==> src/rtl/track_scheduler.sv <==
// track_scheduler
// Sequences the shared RAM port once per audio sample period: one read per
// played track (ascending index), then an optional write of the record
// sample. The reads are summed and the sum is saturated to 16 bits for the
// mix output. Every output is registered.
module track_scheduler #(
    parameter int TRACKS = 4,
    parameter int TRK_W  = 2,
    parameter int POS_W  = 21,
    parameter int ADDR_W = 23
) (
    input  logic              clk,
    input  logic              rst,
    input  logic              sample_tick,
    input  logic              rec_en,
    input  logic [TRK_W-1:0]  rec_track,
    input  logic [15:0]       rec_sample,
    input  logic [TRACKS-1:0] play_mask,
    input  logic [POS_W-1:0]  loop_len,
    output logic              mem_req,
    output logic              mem_we,
    output logic [ADDR_W-1:0] mem_addr,
    output logic [15:0]       mem_wdata,
    input  logic              mem_ack,
    input  logic [15:0]       mem_rdata,
    output logic [15:0]       mix_out,
    output logic              mix_valid,
    output logic [POS_W-1:0]  pos,
    output logic              busy,
    output logic              overrun
);

    localparam int ACC_W = 16 + TRK_W;
    localparam logic [TRK_W-1:0]        LAST_IDX = TRK_W'(TRACKS - 1);
    localparam logic signed [ACC_W-1:0] SAT_HI   = ACC_W'(32'sd32767);
    localparam logic signed [ACC_W-1:0] SAT_LO   = ACC_W'(-32'sd32768);

    typedef enum logic [2:0] {
        ST_IDLE  = 3'd0,
        ST_SCAN  = 3'd1,
        ST_READ  = 3'd2,
        ST_WRITE = 3'd3,
        ST_DONE  = 3'd4
    } state_t;

    // Clamp the wide accumulator into the signed 16-bit output range.
    function automatic logic [15:0] saturate(input logic signed [ACC_W-1:0] a);
        logic [15:0] r;
        if (a > SAT_HI) begin
            r = 16'h7FFF;
        end else if (a < SAT_LO) begin
            r = 16'h8000;
        end else begin
            r = a[15:0];
        end
        return r;
    endfunction

    state_t                    state_r;
    state_t                    state_s;

    // Snapshot taken at the tick so a period is immune to live input changes.
    logic [TRACKS-1:0]         mask_r;
    logic                      rec_en_r;
    logic [TRK_W-1:0]          rec_track_r;
    logic [15:0]               rec_sample_r;

    logic [TRK_W-1:0]          idx_r;
    logic signed [ACC_W-1:0]   acc_r;
    logic signed [ACC_W-1:0]   acc_s;
    logic signed [ACC_W-1:0]   rdata_ext_s;
    logic [POS_W-1:0]          pos_r;
    logic [POS_W-1:0]          pos_s;

    logic                      mem_req_r;
    logic                      mem_we_r;
    logic [ADDR_W-1:0]         mem_addr_r;
    logic [15:0]               mem_wdata_r;
    logic [15:0]               mix_out_r;
    logic                      mix_valid_r;
    logic                      busy_r;
    logic                      overrun_r;

    logic                      ack_s;
    logic                      hit_s;
    logic                      last_s;
    logic                      req_s;
    logic                      load_s;
    logic                      we_s;
    logic [ADDR_W-1:0]         addr_s;
    logic [15:0]               wdata_s;
    logic                      mix_upd_s;
    logic                      idx_inc_s;

    // Qualify the handshake and decode the scan position.
    always_comb begin
        ack_s  = mem_ack & mem_req_r;
        hit_s  = mask_r[idx_r];
        last_s = (idx_r == LAST_IDX);
    end

    // State register.
    always_ff @(posedge clk) begin
        if (rst) begin
            state_r <= ST_IDLE;
        end else begin
            state_r <= state_s;
        end
    end

    // Next-state logic; the last read jumps straight on so scanning costs
    // exactly one cycle per track index.
    always_comb begin
        state_s = state_r;
        case (state_r)
            ST_IDLE: begin
                if (sample_tick) begin
                    state_s = ST_SCAN;
                end else begin
                    state_s = ST_IDLE;
                end
            end
            ST_SCAN: begin
                if (hit_s) begin
                    state_s = ST_READ;
                end else if (last_s) begin
                    state_s = rec_en_r ? ST_WRITE : ST_DONE;
                end else begin
                    state_s = ST_SCAN;
                end
            end
            ST_READ: begin
                if (ack_s && last_s) begin
                    state_s = rec_en_r ? ST_WRITE : ST_DONE;
                end else if (ack_s) begin
                    state_s = ST_SCAN;
                end else begin
                    state_s = ST_READ;
                end
            end
            ST_WRITE: begin
                if (ack_s) begin
                    state_s = ST_DONE;
                end else begin
                    state_s = ST_WRITE;
                end
            end
            ST_DONE: begin
                state_s = ST_IDLE;
            end
            default: begin
                state_s = ST_IDLE;
            end
        endcase
    end

    // Datapath next values: accumulate on read acks, compute the next position.
    always_comb begin
        rdata_ext_s = {{TRK_W{mem_rdata[15]}}, mem_rdata};
        if ((state_r == ST_READ) && ack_s) begin
            acc_s = acc_r + rdata_ext_s;
        end else begin
            acc_s = acc_r;
        end
        // Covers a live shrink of loop_len below pos; loop_len 0 wraps naturally.
        if ((loop_len != {POS_W{1'b0}}) && (pos_r >= (loop_len - POS_W'(1)))) begin
            pos_s = {POS_W{1'b0}};
        end else begin
            pos_s = pos_r + POS_W'(1);
        end
        idx_inc_s = ((state_r == ST_SCAN) && !hit_s) || ((state_r == ST_READ) && ack_s);
    end

    // Output decode: request held from one cycle after entering READ/WRITE
    // until the ack cycle; port fields are captured once at request rise.
    always_comb begin
        req_s     = ((state_r == ST_READ) || (state_r == ST_WRITE)) && (state_s == state_r);
        load_s    = req_s && !mem_req_r;
        we_s      = (state_r == ST_WRITE);
        mix_upd_s = (state_s == ST_DONE);
        if (state_r == ST_WRITE) begin
            addr_s  = ADDR_W'({rec_track_r, pos_r});
            wdata_s = rec_sample_r;
        end else begin
            addr_s  = ADDR_W'({idx_r, pos_r});
            wdata_s = mem_wdata_r;
        end
    end

    // Snapshot, scan index and accumulator.
    always_ff @(posedge clk) begin
        if (rst) begin
            mask_r       <= {TRACKS{1'b0}};
            rec_en_r     <= 1'b0;
            rec_track_r  <= {TRK_W{1'b0}};
            rec_sample_r <= 16'h0000;
            idx_r        <= {TRK_W{1'b0}};
            acc_r        <= {ACC_W{1'b0}};
        end else if ((state_r == ST_IDLE) && sample_tick) begin
            mask_r       <= play_mask;
            rec_en_r     <= rec_en;
            rec_track_r  <= rec_track;
            rec_sample_r <= rec_sample;
            idx_r        <= {TRK_W{1'b0}};
            acc_r        <= {ACC_W{1'b0}};
        end else begin
            acc_r <= acc_s;
            if (idx_inc_s) begin
                idx_r <= idx_r + TRK_W'(1);
            end
        end
    end

    // RAM port registers.
    always_ff @(posedge clk) begin
        if (rst) begin
            mem_req_r   <= 1'b0;
            mem_we_r    <= 1'b0;
            mem_addr_r  <= {ADDR_W{1'b0}};
            mem_wdata_r <= 16'h0000;
        end else begin
            mem_req_r <= req_s;
            if (load_s) begin
                mem_we_r    <= we_s;
                mem_addr_r  <= addr_s;
                mem_wdata_r <= wdata_s;
            end
        end
    end

    // Mix, position, busy and sticky overrun registers.
    always_ff @(posedge clk) begin
        if (rst) begin
            mix_out_r   <= 16'h0000;
            mix_valid_r <= 1'b0;
            pos_r       <= {POS_W{1'b0}};
            busy_r      <= 1'b0;
            overrun_r   <= 1'b0;
        end else begin
            mix_valid_r <= mix_upd_s;
            busy_r      <= (state_s != ST_IDLE);
            if (mix_upd_s) begin
                mix_out_r <= saturate(acc_s);
            end
            if (state_r == ST_DONE) begin
                pos_r <= pos_s;
            end
            if (sample_tick && (state_r != ST_IDLE)) begin
                overrun_r <= 1'b1;
            end
        end
    end

    assign mem_req   = mem_req_r;
    assign mem_we    = mem_we_r;
    assign mem_addr  = mem_addr_r;
    assign mem_wdata = mem_wdata_r;
    assign mix_out   = mix_out_r;
    assign mix_valid = mix_valid_r;
    assign pos       = pos_r;
    assign busy      = busy_r;
    assign overrun   = overrun_r;

endmodule

==> config.mk <==
export PLATFORM = ihp-sg13g2
export DESIGN_NAME = track_scheduler
export DESIGN_NICKNAME = d
export VERILOG_FILES = /design/src/rtl/track_scheduler.sv
export SDC_FILE = /design/constraint.sdc
export NUM_CORES = 1
export LEC_CHECK = 0
export BUFFER_PORTS_ARGS = -buffer_cell sg13g2_buf_2
export CAP_MARGIN = 20
export CORE_MARGIN = 20
export CORE_UTILIZATION = 57
export CTS_CLUSTER_DIAMETER = 60
export DETAILED_ROUTE_END_ITERATION = 10
export PLACE_DENSITY = 0.87
export SYNTH_ARGS = -nofsm -noshare
export SYNTH_HDL_FRONTEND = slang
export SYNTH_SLANG_ARGS = --single-unit
==> constraint.sdc <==
create_clock -name clk -period 3.6 [get_ports clk]
set_clock_uncertainty 0.2 [all_clocks]
set_input_delay 0.54 -clock clk [delete_from_list [all_inputs] [get_ports clk]]
set_output_delay 0.54 -clock clk [all_outputs]
set_load 0.05 [all_outputs]
* Yosys cells after proc, flatten, opt, wreduce, memory -nomap -nowiden *
Index checks and enable logic that the tools add are counted.
Widths: inputs -> output; s select.

operators by class
  reduce and logical (&&, ||, !) cells = 18
  $add $sub $neg = 4
  $lt $le $gt $ge = 4
  eq/ne operators = 7
  bitwise logic cells = 1
  multiplexer cells = 15

operators with widths
  cell                   count
  $mux 16                2
  $mux 23                1
  $add 21x1->21 const B  1
  $ge 21x21->1           1
  $mux 21                1
  $reduce_bool 21->1     1
  $sub 21x1->21 const B  1
  $add 18x16->18         1
  $gt 18x16->1 const B   1
  $lt 18x16->1 const B   1
  $mux 18                1
  $mux 3                 5
  $pmux 3 s4             1
  $logic_and 1x1->1      8
  $eq 3x2->1 const B     2
  $eq 3x3->1 const B     2
  $reduce_bool 3->1      2
  $eq 3x1->1 const B     1
  $eq 3x3->1             1
  $logic_not 3->1        1
  $lt 2x3->1 const B     1
  $add 2x1->2 const B    1
  $bmux 1 s2             1
  $eq 2x2->1 const B     1
  7 further kinds        10

word-level totals
  logic and storage cells = 65
  input bits = 64
  register bits after elaboration = 127

* Logic depth before layout (Yosys ltp) *
Gate-level depths: netlist of run 1.

  depth in word-level cells = 8
  mapped depth = 17

* Worst setup path before layout of run 1 *
OpenSTA, ideal clock, no wires.

  path type = input-to-reg
  start = input loop_len[1]
  end = register pos_r[7], in the netlist pos[7]
  path slack = 826 ps
  buffers on the path = 7
  library setup time = 120 ps
  required time = 3280 ps
  stages on the path = 17
  data arrival time = 2454 ps
  path through = buf_8 -> or4_1 -> buf_4 -> nor4_2 -> and4_1 -> buf_8 -> nand3_1 -> buf_4 -> or3_1 -> buf_4 -> and3_1 -> nor4_2 -> and3_1 -> a221oi_1 -> buf_4 -> buf_16 -> nor2_2

on the way
  longest elaborated chain between the ends = 4
  elaborated cells between the ends (all ways) = 5
  classes of those cells = add/sub: 1; order compare: 1; mux: 1; reduce/logical: 2

ends and longest elaborated chain
  item                    RTL line  text
  start: declaration      19        input logic [POS_W-1:0] loop_len,
  $sub 21x1->21           166       if ((loop_len != {POS_W{1'b0}}) && (pos_r >= (loop_len - POS_W'(1)))) begin
  $ge 21x21->1            166
  $logic_and 1x1->1 (*)   166
  $mux 21 (*)             166
  end signal: assignment  236       pos_r <= {POS_W{1'b0}};
  end signal: assignment  246       pos_r <= pos_s;
  end: declaration        72        logic [POS_W-1:0] pos_r;

Mark *: on every way between the ends. The rest lies on a longest branch, timed or not.
A chain may end at the register's enable or synchronous reset.

* Worst setup path after layout of run 1 *
  start = input loop_len[1]
  end = register pos_r[8], in the netlist pos[8]

Same word-level chain as after synthesis.

==> flow_metrics.py, run 1 <==
metrics = {
    "placement": {
        "globalplace.congestion": 0.551,
        "io_buffers": 144,
        "dp_hpwl_um": 21600,
        "placed_area_um2": 15300,
    },
    "floorplan": {
        "taps": 0,
        "io_pins": 145,
        "std_cell_rows": 40,
        "coreArea_um2": 23400,
        "die_area_um2": 38200,
        "die_h_um": 196,
        "die_w_um": 196,
        "start_util": 0.588,
    },
    "critical_path": {
        "crit_type": "in -> reg",
        "end_kind": "register",
        "cp.arrival_ns": 2.93,
        "cp_max_fo": 8,
        "required_ns": 3.65,
        "start_kind": "primary input",
    },
    "finish": {
        "drive_gt1_frac": 0.187,
        "diodes": 0,
        "syn_to_final_growth_pct": 21.8,
        "nNetsFinal": 1245,
        "multiInputGateArea_um2": 6380,
        "final_common_cell": "nand2_1",
        "seqCellArea_um2": 6170,
        "layout_common_cells": "163 x nand2_1, 145 x buf_2, 126 x dfrbpq_1, 126 x tiehi, 90 x a21oi_1",
        "nFillCells": 1113,
        "fin_area_um2": 16800,
    },
    "pwr": {
        "switching_share": 0.166,
        "seqPwrFrac": 0.490,
        "power.density_nw_per_um2": 237,
        "power.clock.fraction": 0.462,
        "comb_power_share": 0.048,
        "ir_drop_uv": 5840,
        "p_int_w": 0.00332,
        "leakagePower_nw": 518,
        "p_sw_w": 0.000661,
    },
    "routing": {
        "drc": 0,
        "avgRoutedWirePerCell_um": 23.4,
        "first_pass_iters": 5,
        "via_per_inst": 5.67,
        "totalWireLength_um": 27700,
        "drtIter0Drc": 435,
        "vias": 6700,
        "drtAntennaViolNets": 0,
    },
    "cts": {
        "post_cts_resized": 0,
        "cts_buffers": 49,
        "cts_tree": "built",
        "insertion_delay_ns": 0.37,
        "clock-sinks": 126,
        "cts_hold_buf": 0,
        "cts_setup_buffers": 0,
        "clk_path_buf_depth": 3,
        "cts.reportedPaths.clkPinSlew_ns": 0.02,
        "cts-htree-levels": 5,
        "root_buffer": "buf_8",
    },
    "flow_run": {
        "drv_cap": 0,
    },
    "synthesis": {
        "synth_warnings": 1,
        "netlist-cell-type-count": 37,
        "yosys-top-cells-area": "dfrbpq_1 45%, nand2_1 8.6%, a21oi_1 5.9%",
        "netlist.area_leader.share": 0.448,
        "avgSynthCellArea_um2": 15.0,
        "synthFlopType": "dfrbpq_1",
        "synth_cells": 920,
        "synth_top_area_cell": "dfrbpq_1",
        "seq_area_frac_synth": 0.448,
        "synth_area_um2": 13800,
        "ys_ff_latch": 126,
    },
    "status": {
        "outcome": "finished, violations left",
        "violations": "max-fanout violations",
    },
    "sta": {
        "tns_ns": 0,
        "slew_violations": 0,
        "rsz0062_at_grt": "false",
        "fmax_ghz": 0.348,
        "setup_viol": 0,
        "worst_pin_slew_ns": 0.547,
        "max_slew_margin": 0.782,
        "hold_viol": 0,
        "fin_crit_ns": 2.88,
        "drv_fanout": 1,
        "period_share": 0.799,
    },
    "grt": {
        "grt_overflow": 0,
        "grt_max_degree": 17,
        "antenna_found_initial": 0,
        "grtUsagemetal4": 0,
        "grt_pass1_wl_um": 43700,
        "top_usage_layer": "Metal2",
        "grt_use_metal2": 0.245,
        "track_usage": 0.0969,
        "grt_pass1_vias": 6701,
        "use_metal3": 0.152,
    },
    "hold_path": {
        "hold_class": "reg -> reg",
    },
}
## cells by family after synthesis
logic type	Yosys count	synth area share
buffers and inverters	136	0.0891
flip-flops	126	0.448
XOR/XNOR	63	0.0663
AO/OA/AOI/OAI	181	0.134
multiplexers	4	0.00671
other	1	0.000527
AND/OR/NAND/NOR	409	0.255
## per-layer routing
metal	part of all wire	vias to the layer above	wire length (um)
Metal1	-	3532	-
Metal2	0.53	2992	14600
Metal3	0.44	176	12200
Metal4	0.030	0	835
Metal5	0	-	0
## final timing paths
| kind | start | end | slack [ns] | cells past startpoint |
|---|---|---|---|---|
| max | loop_len[1] | pos[8] | 0.72 | 13 |
| min | rec_sample_r[2] | mem_wdata[2] | 0.09 | 2 |
| max reg2reg | pos[0] | pos[20] | 0.94 | 10 |
| min reg2reg | rec_sample_r[2] | mem_wdata[2] | 0.09 | 2 |
## cells in the mapped netlist (all sizes together), types with 16 or more instances
library cell,n
or2,26
and2,17
buf,102
o21ai,40
nor3,16
dfrbpq,126
nand2,164
a21oi,90
xnor2,41
a221oi,25
inv,34
nor2,94
xor2,22
nand3,18
## power by group through the flow
stage               Clock (W)  Sequential (W)  Combinational, W
finish                0.00184         0.00195          0.000191
global route          0.00193         0.00195          0.000211
CTS                   0.00185         0.00195          0.000187
detailed placement          0         0.00196          0.000186
global placement            0         0.00196          0.000182
floorplan                   0         0.00196          0.000133
## critical path, cell delays in order
cell	delay, ns
buf_2	0.08
or4_1	0.27
nor4_2	0.28
nand4_1	0.38
o21ai_1	0.18
a21oi_1	0.09
a221oi_1	0.16
and3_1	0.17
a221oi_1	0.08
a221oi_1	0.18
buf_2	0.19
buf_1	0.24
nor2_2	0.08
## state kept, by name (all words and copies together) (netlist names)
signal	flops
mix_out	16
mem_wdata	16
acc_r	18
rec_sample_r	16
busy	1
mem_req	1
state_r	3
rec_en_r	1
mem_addr	23
pos	21
mask_r	4
mem_we	1
rec_track_r	2
overrun	1
idx_r	2
## stage by stage
step	util	hold WS, ns	worst slack, ns	total power (W)	instances
6_report	0.716	0.0895	0.724	0.00398	1181
5_1_grt	0.716	0.0896	0.596	0.00409	1181
4_1_cts	0.716	0.0926	0.780	0.00399	1181
3_5_place_dp	0.651	0.0869	0.404	0.00215	1130
3_3_place_gp	0.651	0.0775	0.481	0.00214	1130
2_1_floorplan	-	0.0733	0.826	0.00209	1045
## area by class of cell
| cell class | count | share of cell area |
|---|---|---|
| clock inverters | 2 | 0.000649 |
| tie cells | 126 | 0.0545 |
| flip-flops and latches | 126 | 0.368 |
| repair buffers | 187 | 0.0965 |
| inverters | 34 | 0.0111 |
| clock buffers | 49 | 0.0896 |
| multi-input cells | 657 | 0.380 |
(Power assumes the default switching activity.)
==> inputs of run 2 (changes only) <==
Settings changed: ABC_AREA set to 1, CORE_UTILIZATION 57 to 56.
Clock period 3.6 ns to 2.7 ns, I/O delays scaled along.
==> run 2 against run 1 <==
Against the previous run: the flow still finishes with violations (max-fanout violations); clock power increased by 34%; synthesized cell count shrank 6.1%; critical endpoint is now pos[19]; via count down 6.2%; first-iteration DRC count decreased by 25%; core utilization increased by 4.7 points; non-clock buffer count up 20; worst setup slack lost 0.54 ns; total power grew 36%; routed wire length is 7.2% lower; flip-flop and latch count did not move; cell count is 0.93% higher.
==> flow_metrics.py, run 2 <==
metrics = {
    "pwr": {
        "comb_power_share": 0.057,
        "switching_share": 0.174,
        "ir_drop_uv": 8730,
        "power.clock.fraction": 0.455,
        "p_sw_w": 0.000942,
        "leakagePower_nw": 436,
        "p_int_w": 0.00448,
        "seqPwrFrac": 0.488,
        "power.density_nw_per_um2": 331,
    },
    "synthesis": {
        "yosysMostFrequentCell": "nand2_1",
        "synth_cells": 864,
        "seq_area_frac_synth": 0.493,
        "avgSynthCellArea_um2": 14.5,
        "synth_area_um2": 12500,
        "netlist.area_leader.share": 0.493,
        "netlist-cell-type-count": 34,
        "synthFlopType": "dfrbpq_1",
        "yosys-top-cells-area": "dfrbpq_1 49%, o21ai_1 7.7%, nand2_1 7.5%",
        "ys_ff_latch": 126,
        "yosys-top-cells-count": "129 x nand2_1, 126 x dfrbpq_1, 112 x inv_1",
        "synth_top_area_cell": "dfrbpq_1",
        "synth_warnings": 1,
    },
    "finish": {
        "multiInputGateArea_um2": 5300,
        "diodes": 0,
        "layout_common_cells": "149 x buf_2, 126 x nand2_1, 126 x dfrbpq_1, 126 x tiehi, 114 x inv_1",
        "seqCellArea_um2": 6170,
        "nNetsFinal": 1256,
        "nFillCells": 921,
        "fin_area_um2": 16400,
        "drive_gt1_frac": 0.213,
        "final_common_cell": "buf_2",
        "largest_reg_flops": 23,
        "syn_to_final_growth_pct": 30.6,
    },
    "cts": {
        "clk_path_buf_depth": 3,
        "cts.reportedPaths.clkPinSlew_ns": 0.03,
        "cts_tree": "built",
        "insertion_delay_ns": 0.37,
        "clock-sinks": 126,
        "root_buffer": "buf_8",
        "cts_buffers": 49,
        "cts-htree-levels": 5,
    },
    "critical_path": {
        "cp_slowest_stage_delay_ns": 0.23,
        "cp_max_fo": 5,
        "end_kind": "register",
        "cp.arrival_ns": 2.56,
        "cp_slowest_cell": "dfrbpq_1",
        "start_kind": "register",
        "required_ns": 2.74,
        "crit_type": "reg -> reg",
        "path_cells": "nand2_1, nor2_1, inv_1, nor2_2, nand2_2, nor2_2, inv_1, nor3_2, nand2_2, nor2_1, inv_1, nor2_2, inv_1, nor3_2, nand2_2, nor2_2, inv_1, nor2_2, inv_1, nor3_2, nand2_2, o21ai_1, nand2_1, nor2_2",
    },
    "floorplan": {
        "start_util": 0.584,
        "die_w_um": 190,
        "io_pins": 145,
        "die_h_um": 190,
        "coreArea_um2": 21400,
        "std_cell_rows": 38,
        "die_area_um2": 35900,
        "taps": 0,
    },
    "sta": {
        "tns_ns": 0,
        "worst_pin_slew_ns": 0.378,
        "fmax_ghz": 0.397,
        "drv_fanout": 1,
        "setup_viol": 0,
        "rsz0062_at_grt": "true",
        "period_share": 0.933,
        "slew_violations": 0,
        "fin_crit_ns": 2.52,
        "hold_viol": 0,
        "max_slew_margin": 0.849,
    },
    "status": {
        "outcome": "finished, violations left",
        "violations": "max-fanout violations",
    },
    "routing": {
        "first_pass_iters": 4,
        "avgRoutedWirePerCell_um": 21.5,
        "drtAntennaViolNets": 0,
        "vias": 6285,
        "totalWireLength_um": 25700,
        "via_per_inst": 5.27,
        "drc": 0,
        "drtIter0Drc": 326,
    },
    "placement": {
        "io_buffers": 144,
        "globalplace.congestion": 0.532,
        "dp_hpwl_um": 19500,
        "placed_area_um2": 14800,
    },
    "grt": {
        "antenna_found_initial": 0,
        "grt_max_degree": 17,
        "grt_overflow": 0,
        "track_usage": 0.0947,
        "grt_pass1_vias": 6189,
        "grt_pass1_wl_um": 39700,
    },
    "hold_path": {
        "hold_class": "in -> reg",
    },
    "flow_run": {
        "drv_cap": 0,
    },
}
==> run 2: cell count changes after synthesis, sizes merged, moves of 9 or more <==
| cell | delta |
|---|---|
| a21o | -11 |
| nor2 | -13 |
| xor2 | -12 |
| buf | -47 |
| or2 | -25 |
| and3 | -12 |
| a221oi | -25 |
| nand4 | -9 |
| o21ai | +67 |
| inv | +80 |
| nand2 | -31 |
| a21oi | +11 |
==> run 2: cell type report <==
| class | instances | share of cell area |
|---|---|---|
| multi-input combinational | 568 | 0.324 |
| sequential | 126 | 0.377 |
| tie | 126 | 0.0559 |
| inverter | 114 | 0.0384 |
| clock inverter | 2 | 0.000665 |
| clock buffer | 49 | 0.0919 |
| timing repair buffer | 207 | 0.112 |
==> run 2: power groups by stage <==
| stage | sequential, W | clock (W) | combinational, W |
|---|---|---|---|
| 5_1_grt | 0.00265 | 0.00257 | 0.000342 |
| 6_report | 0.00264 | 0.00247 | 0.000309 |
| 2_1_floorplan | 0.00271 | 0 | 0.000153 |
| 4_1_cts | 0.00264 | 0.00248 | 0.000305 |
| 3_5_place_dp | 0.00266 | 0 | 0.000299 |
| 3_3_place_gp | 0.00266 | 0 | 0.000292 |
==> run 2: timing repair <==
item                       CTS  global route
resized for setup            0             5
hold buffers                 2             0
setup endpoints to repair    0            24
setup buffers                0             4
hold endpoints to repair     2             0
==> run 2: per-layer routing <==
layer   vias to the layer above  track usage  wire, um
Metal1                     3387            -         -
Metal3                      158        0.140     10700
Metal4                        0     0.000744       767
Metal5                        -            0         0
Metal2                     2740        0.251     14200
==> run 2: per-stage QoR <==
step	power (W)	setup WS (ns)	instances	hold slack, ns	utilization
after floorplan	0.00286	0.149	989	0.0667	-
final	0.00542	0.182	1192	0.0378	0.763
after global placement	0.00295	-0.0124	1135	0.0778	0.688
after CTS	0.00542	0.0231	1188	0.0244	0.761
after detailed placement	0.00296	-0.101	1135	0.0844	0.688
after global routing	0.00555	-0.0148	1192	0.0169	0.763
==> run 2: kinds of logic (layout without fill, tap and decap cells) <==
kind of cell           after synthesis  after routing  share of synthesized area
AND/OR/NAND/NOR                    297            297                      0.200
XOR/XNOR                            47             47                     0.0545
other                                1            126                   0.000579
multiplexers                         2              2                    0.00290
AO/OA/AOI/OAI                      222            222                      0.164
flip-flops                         126            126                      0.493
buffers and inverters              169            372                     0.0849
==> run 2: path summary, 6_finish.rpt <==
path / cells after the start / slack [ns] / from / to
max: 24 / 0.18 / pos[1] / pos[19]
min reg2reg: 2 / 0.09 / rec_sample_r[5] / rec_sample_r[5]
max reg2reg: 24 / 0.18 / pos[1] / pos[19]
min: 2 / 0.04 / rst / overrun
==> run 2: worst max-delay path, delay by kind of cell (launching register included) <==
kind,cells,cell delay [ns]
flops,1,0.23
buf+inv,6,0.35
simple gates,17,1.51
compound gates,1,0.10
==> inputs of run 3 (changes only) <==
Settings changed: HOLD_SLACK_MARGIN set to 0.06.
==> run 3 against run 2 <==
Against the previous run: the run still ends with max-fanout violations unresolved; routed wire length up 4.9%; clock power hardly changed; via count grew 3.7%; critical endpoint unchanged; largest power group unchanged; highest routed layer unchanged.
==> flow_metrics.py, run 3 (synthesis results as in run 2) <==
metrics = {
    "finish": {
        "diodes": 0,
        "largest_reg_flops": 23,
        "final_core_util": 0.779,
        "layout_common_cells": "149 x buf_2, 126 x nand2_1, 126 x dfrbpq_1, 126 x tiehi, 114 x inv_1",
        "nNetsFinal": 1277,
        "fin_area_um2": 16700,
        "syn_to_final_growth_pct": 33.4,
        "drive_gt1_frac": 0.209,
        "nFillCells": 876,
        "final_common_cell": "buf_2",
    },
    "pwr": {
        "power.clock.fraction": 0.454,
        "power_w": 0.00545,
        "seqPwrFrac": 0.485,
        "p_int_w": 0.00449,
        "leakagePower_nw": 424,
        "switching_share": 0.175,
        "ir_drop_uv": 6490,
        "comb_power_share": 0.061,
        "power.density_nw_per_um2": 326,
        "p_sw_w": 0.000956,
    },
    "critical_path": {
        "rr_worst_depth": 24,
        "end_kind": "register",
        "required_ns": 2.74,
        "cp_max_fo": 5,
        "cp.arrival_ns": 2.57,
        "start_kind": "register",
        "crit_type": "reg -> reg",
        "path_cells": "nand2_1, nor2_1, inv_1, nor2_2, nand2_2, nor2_2, inv_1, nor3_2, nand2_2, nor2_1, inv_1, nor2_2, inv_1, nor3_2, nand2_2, nor2_2, inv_1, nor2_2, inv_1, nor3_2, nand2_2, o21ai_1, nand2_1, nor2_2",
        "r2r_setup_slack_ns": 0.17,
        "r2r_end": "pos[19]",
        "cp_slowest_stage_delay_ns": 0.23,
        "r2r-start": "pos[1]",
        "cp_slowest_cell": "dfrbpq_1",
    },
    "cts": {
        "root_buffer": "buf_8",
        "insertion_delay_ns": 0.36,
        "clock-sinks": 126,
        "cts.reportedPaths.clkPinSlew_ns": 0.03,
        "cts_tree": "built",
        "cts-htree-levels": 5,
        "clk_path_buf_depth": 3,
        "cts_buffers": 49,
    },
    "status": {
        "violations": "max-fanout violations",
        "outcome": "finished, violations left",
    },
    "sta": {
        "max_slew_margin": 0.850,
        "setup_viol": 0,
        "fin_crit_ns": 2.53,
        "slew_violations": 0,
        "hold_viol": 0,
        "period_share": 0.936,
        "fmax_ghz": 0.396,
        "rsz0062_at_grt": "true",
        "drv_fanout": 1,
        "worst_pin_slew_ns": 0.376,
    },
    "floorplan": {
        "die_h_um": 190,
        "die_area_um2": 35900,
        "coreArea_um2": 21400,
        "start_util": 0.584,
        "taps": 0,
        "die_w_um": 190,
        "io_pins": 145,
        "std_cell_rows": 38,
    },
    "placement": {
        "io_buffers": 144,
        "globalplace.congestion": 0.532,
        "dp_hpwl_um": 19500,
        "placed_area_um2": 14800,
    },
    "routing": {
        "dr_wl_metal3_um": 11000,
        "drc": 0,
        "wl_metal4_um": 1030,
        "first_pass_iters": 4,
        "vias": 6520,
        "wl_metal2_um": 14900,
        "avgRoutedWirePerCell_um": 22.2,
        "totalWireLength_um": 26900,
        "drtAntennaViolNets": 0,
        "drtIter0Drc": 344,
        "via_per_inst": 5.38,
    },
    "hold_path": {
        "hp-start": "sample_tick",
        "holdPathEnd": "overrun",
        "hold_path_depth": 3,
        "hold_class": "in -> reg",
    },
    "grt": {
        "grt_pass1_wl_um": 41600,
        "track_usage": 0.0992,
        "grt_max_degree": 17,
        "grt_overflow": 0,
        "antenna_found_initial": 0,
        "grt_pass1_vias": 6425,
    },
    "flow_run": {
        "drv_cap": 0,
    },
}
[run 3: how the worst max path moves through the flow]
stage | from | to | slack, ns | cells after the start
floorplan | loop_len[1] | pos[2] | 0.15 | 22
CTS | pos[1] | pos[19] | 0.02 | 24
detailed placement | loop_len[1] | pos[20] | -0.10 | 24
global placement | loop_len[1] | pos[20] | -0.01 | 23
finish | pos[1] | pos[19] | 0.17 | 24
global route | pos[1] | pos[19] | -0.01 | 24
[run 3: power groups by stage]
| stage | Sequential [W] | Combinational (W) | Clock [W] |
|---|---|---|---|
| after global routing | 0.00265 | 0.000367 | 0.00257 |
| after CTS | 0.00264 | 0.000325 | 0.00248 |
| after detailed placement | 0.00266 | 0.000299 | 0 |
| final | 0.00264 | 0.000334 | 0.00247 |
| after global placement | 0.00266 | 0.000292 | 0 |
| after floorplan | 0.00271 | 0.000153 | 0 |
[run 3: final cells by class]
| cell class | count | area [um^2] | area share |
|---|---|---|---|
| repair buffers | 228 | 2180 | 0.130 |
| multi-input cells | 568 | 5300 | 0.317 |
| clock buffers | 49 | 1500 | 0.0900 |
| tie cells | 126 | 914 | 0.0547 |
| inverters | 114 | 628 | 0.0376 |
| flip-flops and latches | 126 | 6170 | 0.369 |
| clock inverters | 2 | 10.9 | 0.000651 |
[run 3: metal layers]
| metal | global-route usage | part of all wire | vias up |
|---|---|---|---|
| Metal2 | 0.266 | 0.55 | 2898 |
| Metal1 | - | - | 3432 |
| Metal5 | 0 | 0 | - |
| Metal3 | 0.144 | 0.41 | 190 |
| Metal4 | 0.00149 | 0.038 | 0 |
[run 3: timing repair]
action	in CTS	in global routing
setup buffers	0	3
hold endpoints to repair	28	0
setup endpoints to repair	0	23
hold buffers	24	0
resized for setup	0	5
[run 3: per-stage QoR]
stage / setup WS (ns) / TNS (ns) / cells / hold WS [ns]
floorplan: 0.149 / 0 / 989 / 0.0667
global placement: -0.0124 / -0.0606 / 1135 / 0.0778
detailed placement: -0.101 / -1.69 / 1135 / 0.0844
CTS: 0.0231 / 0 / 1210 / 0.0746
global route: -0.0148 / -0.0148 / 1213 / 0.0823
finish: 0.174 / 0 / 1213 / 0.0750
[run 3: critical path: cells and delay by family, from the launching register on]
kind	cells	cell delay, ns
AOI/OAI and AO/OA	1	0.10
buffers and inverters	6	0.36
and+or+nand+nor	17	1.52
DFF	1	0.23
